[config.mk]
export PLATFORM = asap7
export DESIGN_NAME = serial_adder_ctrl
export DESIGN_NICKNAME = d
export VERILOG_FILES = /design/src/rtl/serial_adder_ctrl.sv
export SDC_FILE = /design/constraint.sdc
export NUM_CORES = 1
export LEC_CHECK = 0
export ABC_AREA = 1
export BUFFER_PORTS_ARGS = -buffer_cell BUFx2_ASAP7_75t_R
export CORE_UTILIZATION = 48
export CORNER = BC
export CTS_CLUSTER_SIZE = 14
export DETAILED_ROUTE_END_ITERATION = 8
export GPL_TIMING_DRIVEN = 0
export PLACE_DENSITY = 0.8
export SLEW_MARGIN = 20
export SYNTH_ARGS = -nofsm -noshare
export SYNTH_HDL_FRONTEND = slang
export SYNTH_SLANG_ARGS = --single-unit
[constraint.sdc]
# times in ps, capacitances in fF
create_clock -name clk -period 260 [get_ports clk]
set_input_delay 26 -clock clk [delete_from_list [all_inputs] [get_ports clk]]
set_output_delay 26 -clock clk [all_outputs]
set_load 10 [all_outputs]
[src/rtl/serial_adder_ctrl.sv]
// serial_adder_ctrl: bit-serial add/subtract sequencer built around one full_adder
//
// A start pulse in IDLE latches two WIDTH-bit operands. The single full adder is
// then stepped one bit per clock, LSB first, with a registered carry. After
// WIDTH steps the result and flags are published and done pulses for one cycle.
//
// Optional feature macro: SERIAL_ADDER_SUB_EN
//   defined   : sub=1 computes a-b as a + ~b + 1
//   undefined : sub is ignored and the block always computes a+b
//
// Ports:
//   clk       in   1      rising-edge clock
//   rst_n     in   1      asynchronous active-low reset
//   start     in   1      operation request, sampled only in IDLE
//   sub       in   1      1 = a-b, 0 = a+b (only with SERIAL_ADDER_SUB_EN)
//   a, b      in   WIDTH  operands, sampled with start
//   busy      out  1      high in RUN and DONE
//   done      out  1      one-cycle pulse when the result becomes valid
//   sum       out  WIDTH  result, held until the next accepted start
//   cout      out  1      final carry out of the MSB (sub: 1 = no borrow)
//   overflow  out  1      signed overflow (carry into MSB ^ carry out of MSB)

module full_adder (
    input  logic i_a,
    input  logic i_b,
    input  logic i_cin,
    output logic o_s,
    output logic o_cout
);
    assign o_s    = i_a ^ i_b ^ i_cin;
    assign o_cout = (i_a & i_b) | (i_cin & (i_a ^ i_b));
endmodule

module serial_adder_ctrl #(
    parameter int WIDTH = 8
) (
    input  logic             clk,
    input  logic             rst_n,
    input  logic             start,
    input  logic             sub,
    input  logic [WIDTH-1:0] a,
    input  logic [WIDTH-1:0] b,
    output logic             busy,
    output logic             done,
    output logic [WIDTH-1:0] sum,
    output logic             cout,
    output logic             overflow
);
    localparam int CW = $clog2(WIDTH);
    localparam logic [CW-1:0] LAST = CW'(WIDTH - 1);

    typedef enum logic [1:0] {IDLE = 2'd0, RUN = 2'd1, DONE = 2'd2} state_t;

    state_t           r_state;
    state_t           w_next;
    logic [WIDTH-1:0] r_a;
    logic [WIDTH-1:0] r_b;
    logic [WIDTH-1:0] r_res;
    logic             r_carry;
    logic [CW-1:0]    r_count;
    logic             w_sub_eff;
    logic             w_s;
    logic             w_co;
    logic             w_load;
    logic             w_last;

`ifdef SERIAL_ADDER_SUB_EN
    assign w_sub_eff = sub;
`else
    logic w_unused_sub;
    assign w_unused_sub = sub;
    assign w_sub_eff    = 1'b0;
`endif

    assign w_load = (r_state == IDLE) && start;
    assign w_last = (r_state == RUN) && (r_count == LAST);

    full_adder u_fa (
        .i_a    (r_a[0]),
        .i_b    (r_b[0]),
        .i_cin  (r_carry),
        .o_s    (w_s),
        .o_cout (w_co)
    );

    always_ff @(posedge clk or negedge rst_n) begin
        if (!rst_n) r_state <= IDLE;
        else        r_state <= w_next;
    end

    always_comb begin
        w_next = r_state;
        busy   = r_state != IDLE;
        done   = r_state == DONE;
        if (w_load)                w_next = RUN;
        else if (w_last)           w_next = DONE;
        else if (r_state == DONE)  w_next = IDLE;
    end

    // Subtraction is a + ~b + 1: invert b at load time and seed the carry.
    // On the final step r_carry is the carry into the MSB, which gives overflow.
    always_ff @(posedge clk or negedge rst_n) begin
        if (!rst_n) begin
            r_a      <= '0;
            r_b      <= '0;
            r_res    <= '0;
            r_carry  <= 1'b0;
            r_count  <= '0;
            sum      <= '0;
            cout     <= 1'b0;
            overflow <= 1'b0;
        end else if (w_load) begin
            r_a     <= a;
            r_b     <= w_sub_eff ? ~b : b;
            r_carry <= w_sub_eff;
            r_count <= '0;
        end else if (r_state == RUN) begin
            r_a     <= r_a >> 1;
            r_b     <= r_b >> 1;
            r_res   <= {w_s, r_res[WIDTH-1:1]};
            r_carry <= w_co;
            if (w_last) begin
                sum      <= {w_s, r_res[WIDTH-1:1]};
                cout     <= w_co;
                overflow <= r_carry ^ w_co;
            end else begin
                r_count <= r_count + CW'(1);
            end
        end
    end
endmodule
==> reports/qor.yml, run 1 <==
setup.worst_path.start_class: "register"
peakVddDrop_uv: 6010
vias: 1903
path_max_fanout: 8
critPathTopFamily: "flip-flops"
die_h_um: 9.95
cts-resized-gates: 0
wirelength_um: 498
cts_root_buf: "BUFx2"
critPathBufInv: 2
clock_sinks: 39
crit_type: "reg -> out"
setup_viol: 0
post-route-period-util: 0.732
post-cts-setup-buffer-count: 0
drive_gt1_frac: 0.257
ys_async_sr_fraction: 1.00
core_area_um2: 61.7
io_buffers: 30
ys_ff_latch: 39
cts_buffers: 5
maxCapViolCount: 0
m4_usage: 0.0285
h-tree-depth: 2
track_usage: 0.0677
grt_max_degree: 40
crit_required_ps: 234
use_m2: 0.144
tns_ps: 0
hold_ws_ps: 6.43
hold_violations: 0
synth-main-ff-cell: "DFFASRHQNx1"
slowest_delay_ps: 72
dieWidth_um: 9.95
firstDrtPassIters: 2
synthCells: 201
syn_area_um2: 30.4
design_area_um2: 37.8
drt-initial-drc-count: 48
finalWorstPathRequiredPeriod_ps: 190
wl_per_cell_um: 1.42
slowest_stage: "DFFASRHQNx1"
pre_cts_slack_ps: 77.8
skew_ps: 2.92
routed_via_density: 5.44
outcome: "finished, final reports clean"
area_delta_synth_final_pct: 24.6
grt_pass1_wl_um: 856
slew_headroom: 0.585
drc: 0
max_freq_mhz: 5260
gp_congestion: 0.520
drv_slew: 0
crit_path_cell_trace: "INVx5 -> NOR2x1 -> BUFx2"
io_pins: 32
antenna_cells: 0
leakage_nw: 17.4
route.m4.wl_um: 39
wl_m2_um: 189
clockBufferDepth: 2
end_kind: "output pin"
ant_nets: 0
synth_cell_types: 26
initial_core_util: 0.492
p_per_area_mw_per_mm2: 32900
detailed_place_hpwl_um: 355
nFillCells: 334
setup_ws_ps: 69.7
grt.overflow.total: 0
dpl_cell_area_um2: 35.9
hp-class: "in -> async"
final_util: 0.613
dieArea_um2: 99.0
yosysWarningCount: 1
top_usage_layer: "M2"
grt.m3_usage: 0.139
clk_pin_slew_worst_paths_ps: 26
worstMarginPinSlew_ps: 133
wl_m3_um: 256
ys_seq_area_frac: 0.487
cp.arrival_ps: 164
row_count: 29
cts_tree: "built"
rsz0062_at_grt: "false"
syn_avg_cell_area_um2: 0.151
grt_pass1_vias: 1917
nNetsFinal: 313
clk_latency_ps: 38
==> Yosys cell counts, types with 4 or more instances <==
cell | count | area, µm²
NAND2x1 | 55 | 4.81
DFFASRHQNx1 | 39 | 14.8
INVx1 | 33 | 1.44
OAI21x1 | 17 | 1.98
NAND3x1 | 12 | 1.92
AO21x1 | 8 | 0.700
NOR2x1 | 6 | 0.525
BUFx6f | 5 | 0.729
AOI21x1 | 4 | 0.467
==> sequential cells by signal (all words and copies together), names as in the netlist <==
signal and flops:
sum 8, r_count 3, r_b 8, overflow 1, r_carry 1, r_state 2, r_res 7, r_a 8
cout 1
==> timing repair <==
| action | 4_1_cts | 5_1_grt |
|---|---|---|
| hold buffers | 16 | 0 |
| endpoints found under the setup margin | 0 | 0 |
| endpoints found under the hold margin | 16 | 0 |
==> cells by family (layout without fill, tap and decap cells) <==
kind of cell	after synthesis	after routing	synth area share
other	1	39	0.00144
buffers and inverters	45	98	0.0903
xor gates and xnor gates	2	2	0.0106
adders and majority gates	1	1	0.00672
and+or+nand+nor	78	78	0.273
DFF	39	39	0.487
AOI/OAI and AO/OA	35	35	0.131
==> cell type report <==
cell class,count,area [µm²],area share
tie cells,39,1.71,0.0451
multi-input cells,116,12.8,0.338
inverters,38,1.81,0.0478
clock buffers,7,0.773,0.0204
plain buffers,7,0.933,0.0247
flip-flops and latches,39,14.8,0.391
well taps,58,1.69,0.0447
repair buffers,46,3.35,0.0886
==> routing by layer <==
layer	part of all wire	vias up
M3	0.51	83
M7	0	-
M5	0.024	0
M4	0.078	16
M1	-	748
M2	0.38	1056
M6	0	0
==> stage by stage <==
step | cells | power, mW
4_1_cts | 350 | 1.25
2_1_floorplan | 239 | 1.01
5_1_grt | 350 | 1.29
3_3_place_gp | 327 | 1.10
3_5_place_dp | 327 | 1.11
6_report | 350 | 1.24
==> power by group <==
group          internal, mW  switching (mW)  total (mW)
Combinational         0.241           0.452       0.693
Sequential            0.343          0.0678       0.411
Clock                0.0693          0.0722       0.142
Total                 0.653           0.592        1.24
==> worst paths after layout <==
| path | slack (ps) | depth (start not counted) | startpoint | to |
|---|---|---|---|---|
| min in group clk | 8 | 4 | a[0] | r_a[0] |
| setup / recovery | 70 | 3 | r_state[0] | done |
| hold / removal | 6 | 1 | rst_n | sum[5] |
| max in group asynchronous | 224 | 1 | rst_n | r_carry |
| hold reg to reg | 39 | 1 | r_res[7] | sum[6] |
| setup reg to reg | 72 | 5 | r_state[0] | r_a[6] |
==> cells in the final DEF (no fill, tap or decap), drive strengths merged <==
cell type | Yosys | final
FA | 1 | 1
XOR2 | 1 | 1
XNOR2 | 1 | 1
OAI21 | 17 | 17
OAI22 | 1 | 1
NAND2 | 57 | 57
AOI21 | 4 | 4
NAND3 | 13 | 13
AOI22 | 2 | 2
NOR3 | 1 | 1
NOR2 | 7 | 7
AO21 | 9 | 9
AO22 | 2 | 2
DFFASRHQN | 39 | 39
TIEHI | 1 | 39
INV | 38 | 38
BUF | 7 | 60
==> worst reg2reg max path, stage by stage, from the launching register on <==
cell and delay [ps]:
DFFASRHQNx1 72, INVx5 15, OAI21x1 36, BUFx6f 28, NAND2x1 12, NAND3x1 12
Power figures use the tool's default switching activity.
==> inputs of run 2 (changes only) <==
- PLACE_DENSITY: 0.8 -> 0.83
- clock period: 260 -> 160 ps (I/O delays scaled with it)
==> run 2 against run 1 <==
Net effect: utilization increased by 4.9 points; register-to-register slack worse by 71 ps; worst setup slack got worse by 69 ps; worst hold slack worse by 1.5 ps; clock skew rose by 0.44 ps; largest power group unchanged.
==> reports/qor.yml, run 2 (same netlist as run 1, synthesis figures left out) <==
peakVddDrop_uv: 12300
total_power_mw: 2.18
ant_nets: 0
cp.arrival_ps: 186
cts_buffers: 5
nFillCells: 307
p_per_area_mw_per_mm2: 53300
cts_root_buf: "BUFx2"
row_count: 29
clockBufferDepth: 2
r2r_setup_slack_ps: 0.5
hp-class: "in -> reg"
multi_input_area_um2: 12.9
drive_gt1_frac: 0.332
layout_commonest_cell: "BUFx2"
reg2reg_depth: 7
dieWidth_um: 9.95
gp_congestion: 0.505
firstDrtPassIters: 4
wl_per_cell_um: 1.39
io_buffers: 30
layout_common_cells: "BUFx2 (67), NAND2x1 (54), DFFASRHQNx1 (39), TIEHIx1 (39), INVx1 (33)"
use_m2: 0.132
post-route-period-util: 0.997
whs_path_depth: 4
hp-start: "start"
outcome: "finished, final reports clean"
nNetsFinal: 342
grt_pass1_wl_um: 902
initial_core_util: 0.492
largest_registers: "r_a: 8 flops, r_b: 8 flops, sum: 8 flops"
drc: 0
clk_pin_slew_worst_paths_ps: 28
m4_usage: 0.0289
cts_tree: "built"
die_h_um: 9.95
io_pins: 32
seq_area_um2: 14.8
crit_required_ps: 186
slew_headroom: 0.602
setup_viol: 0
pre_cts_slack_ps: -21.4
detailed_place_hpwl_um: 352
worstMarginPinSlew_ps: 127
grt_max_degree: 40
top_usage_layer: "M3"
area_delta_synth_final_pct: 34.6
crit_type: "reg -> reg"
routed_via_density: 5.39
r2r_end: "r_a[3]"
crit_end: "r_a[3]"
h-tree-depth: 2
reg2reg_from: "r_state[1]"
setup_ws_ps: 0.465
setup.worst_path.start_class: "register"
hold_violations: 0
drv_slew: 0
rsz0062_at_grt: "true"
drt-initial-drc-count: 60
end_kind: "register"
path_max_fanout: 10
final_util: 0.662
vias: 2047
leakage_nw: 20.3
maxCapViolCount: 0
track_usage: 0.0709
grt_pass1_vias: 2094
finalWorstPathRequiredPeriod_ps: 160
clock_sinks: 39
grt.m3_usage: 0.161
critPathLaunch: "r_state[1]"
clk_latency_ps: 39
max_freq_mhz: 6270
skew_ps: 3.36
grt.overflow.total: 0
core_area_um2: 61.7
antenna_cells: 0
dieArea_um2: 99.0
wirelength_um: 527
## run 2: how the worst min path moves through the flow
stage | end | slack [ps]
2_1_floorplan | cout | -0.9
3_3_place_gp | r_b[7] | 29
3_5_place_dp | r_b[0] | 29
4_1_cts | r_count[1] | 4
5_1_grt | r_count[1] | 3
6_report | r_count[1] | 5
## run 2: cell type report
cell class / count / area share
flip-flops and latches: 39 / 0.362
multi-input cells: 116 / 0.316
repair buffers: 75 / 0.147
inverters: 38 / 0.0450
tie cells: 39 / 0.0418
well taps: 58 / 0.0414
plain buffers: 7 / 0.0264
clock buffers: 7 / 0.0189
clock inverters: 1 / 0.00178
## run 2: report_power, final
part / internal (mW) / switching [mW] / total [mW]
logic: 0.497 / 0.793 / 1.29
clock network: 0.116 / 0.124 / 0.240
registers: 0.557 / 0.0896 / 0.646
## run 2: worst max-delay path: stages, from the launching register on
cell	delay (ps)
DFFASRHQNx1	48
BUFx6f	19
INVx3	8
NOR2x2	12
BUFx6f	17
BUFx12f	16
NAND2x1	9
NAND3x1	13
## run 2: stage by stage
stage | hold slack [ps] | instance area (µm²) | setup TNS [ps] | instances
after floorplan | -0.903 | 32.1 | -81.6 | 239
after global placement | 29.4 | 35.9 | -226 | 327
after detailed placement | 29.4 | 35.9 | -275 | 327
after CTS | 3.97 | 40.2 | 0 | 377
after global routing | 3.24 | 40.9 | -4.96 | 380
final | 4.89 | 40.9 | 0 | 380
## run 2: what timing repair did
action	4_1_cts	5_1_grt
hold endpoints to repair	39	0
endpoints found under the setup margin	37	9
pin swaps	3	1
setup buffers	9	2
resized for setup	4	8
hold buffers	33	0
gates cloned	0	1
## run 2: metal layers
metal / vias to the layer above / routed length [µm] / part of all wire
M3: 94 / 286 / 0.54
M7: - / 0 / 0
M1: 807 / - / -
M4: 19 / 41 / 0.078
M5: 0 / 15 / 0.028
M6: 0 / 0 / 0
M2: 1127 / 184 / 0.35
==> inputs of run 3 (changes only) <==
- CORE_ASPECT_RATIO: not set -> 0.75
- PLACE_DENSITY: 0.83 -> 0.74
==> run 3 against run 2 <==
Net effect: clock skew increased by 0.32 ps; utilization decreased by 1.3 points; sequential share of layout area increased by 0.78 points; non-clock buffer count decreased by 1; clock power decreased by 29%; sequential power about the same; clock-buffer cell count decreased by 1; combinational power about the same; flip-flop and latch count unchanged; via count increased by 0.39%; critical path type unchanged; critical endpoint is now r_a[2].
==> reports/qor.yml, run 3 (same netlist as run 1, synthesis figures left out) <==
setup_viol: 0
clockBufferDepth: 2
multi_input_area_um2: 12.8
drive_gt1_frac: 0.325
placed_cells: 319
design_area_um2: 40.0
track_usage: 0.0659
clk_latency_ps: 39
route.m4.wl_um: 31
hp-class: "in -> reg"
layout_common_cells: "BUFx2 (66), NAND2x1 (55), DFFASRHQNx1 (39), TIEHIx1 (39), INVx1 (33)"
clk_pin_slew_worst_paths_ps: 26
nNetsFinal: 341
grt_pass1_vias: 1904
core_area_um2: 61.6
largest_registers: "r_a: 8 flops, r_b: 8 flops, sum: 8 flops"
die_h_um: 8.89
dieArea_um2: 99.4
routed_via_density: 5.55
peakVddDrop_uv: 13900
seq_area_um2: 14.8
layout_commonest_cell: "BUFx2"
area_delta_synth_final_pct: 31.7
max_freq_mhz: 6370
wl_m3_um: 243
hold_violations: 0
outcome: "finished, final reports clean"
cp.arrival_ps: 183
end_kind: "register"
wl_m2_um: 207
wl_per_cell_um: 1.35
setup_ws_ps: 2.99
skew_ps: 3.68
path_max_fanout: 10
cts_root_buf: "BUFx2"
instances_no_fill: 370
row_count: 25
slowest_delay_ps: 46
grt.overflow.total: 0
io_buffers: 30
pre_cts_slack_ps: -22.0
crit_type: "reg -> reg"
cts_tree: "built"
p_per_area_mw_per_mm2: 52200
leakage_nw: 19.5
h-tree-depth: 2
firstDrtPassIters: 2
hp-start: "b[1]"
initial_core_util: 0.493
io_pins: 32
rsz0062_at_grt: "true"
drv_slew: 0
worstMarginPinSlew_ps: 128
clock_sinks: 39
setup.worst_path.start_class: "register"
gp_congestion: 0.527
ant_nets: 0
crit_end: "r_a[2]"
drt-initial-drc-count: 47
grt_max_degree: 40
drc: 0
post-route-period-util: 0.981
r2r_setup_slack_ps: 3
crit_top_cell: "BUFx6f"
dieWidth_um: 11.2
top_layer: "M5"
tns_ps: 0
antenna_cells: 0
grt_pass1_wl_um: 836
crit_path_cell_trace: "BUFx6f -> INVx3 -> NOR2x2 -> BUFx6f -> BUFx6f -> NAND2x1 -> NAND3x1"
vias: 2055
r2r_end: "r_a[2]"
cts_buffers: 5
slowest_stage: "DFFASRHQNx1"
detailed_place_hpwl_um: 339
wirelength_um: 498
dpl_cell_area_um2: 35.7
finalWorstPathRequiredPeriod_ps: 157
critPathLaunch: "r_state[1]"
maxCapViolCount: 0
reg2reg_from: "r_state[1]"
slew_headroom: 0.600
crit_required_ps: 186
nFillCells: 329
reg2reg_depth: 7
-- run 3: cell count changes in the layout (fill, tap and decap cells not counted) --
cell,previous run,this run
BUFx8,1,0
BUFx12,1,0
BUFx12f,1,0
NAND2x2,3,2
NAND2x1,54,55
BUFx2,67,66
BUFx3,8,10
-- run 3: what timing repair did --
action                                  in CTS  in global routing
gates cloned                                 0                  0
pin swaps                                    3                  0
endpoints found under the hold margin       22                  1
endpoints found under the setup margin      37                  6
hold buffers                                31                  1
setup buffers                                8                  4
gates resized for setup                      1                  5
-- run 3: area by class of cell --
type / instances / share of cell area
Clock buffer: 6 / 0.0109
Tie cell: 39 / 0.0427
Buffer: 7 / 0.0241
Multi-Input combinational cell: 116 / 0.321
Tap cell: 50 / 0.0365
Sequential cell: 39 / 0.370
Clock inverter: 1 / 0.00182
Inverter: 38 / 0.0459
Timing Repair Buffer: 74 / 0.147
-- run 3: layer usage --
| layer | global-route usage | vias up |
|---|---|---|
| M3 | 0.123 | 74 |
| M7 | 0 | - |
| M2 | 0.153 | 1150 |
| M1 | - | 804 |
| M6 | 0 | 0 |
| M4 | 0.0241 | 27 |
| M5 | 0.0234 | 0 |
-- run 3: how the worst min path moves through the flow --
stage / endpoint / slack (ps) / depth (start not counted)
3_3_place_gp: r_b[0] / 29 / 3
6_report: r_b[1] / 3 / 4
4_1_cts: r_a[2] / 0.3 / 4
3_5_place_dp: r_b[0] / 29 / 3
5_1_grt: r_b[1] / 0.04 / 4
2_1_floorplan: cout / -0.9 / 0
-- run 3: metrics by stage --
stage / power, mW / hold slack [ps] / util
finish: 2.09 / 2.77 / 0.649
global route: 2.16 / 0.0359 / 0.649
CTS: 2.06 / 0.251 / 0.640
detailed placement: 1.80 / 29.5 / 0.580
global placement: 1.79 / 29.4 / 0.580
floorplan: 1.65 / -0.903 / -
-- run 3: critical path: cells and delay by family (launching register included) --
kind | cells | cell delay (ps)
simple gates | 3 | 35
buf+inv | 4 | 59
flops | 1 | 46
-- run 3: power by group --
group	total, mW	switching (mW)	internal (mW)
Sequential	0.647	0.0899	0.557
Combinational	1.27	0.785	0.486
Clock	0.171	0.117	0.0537
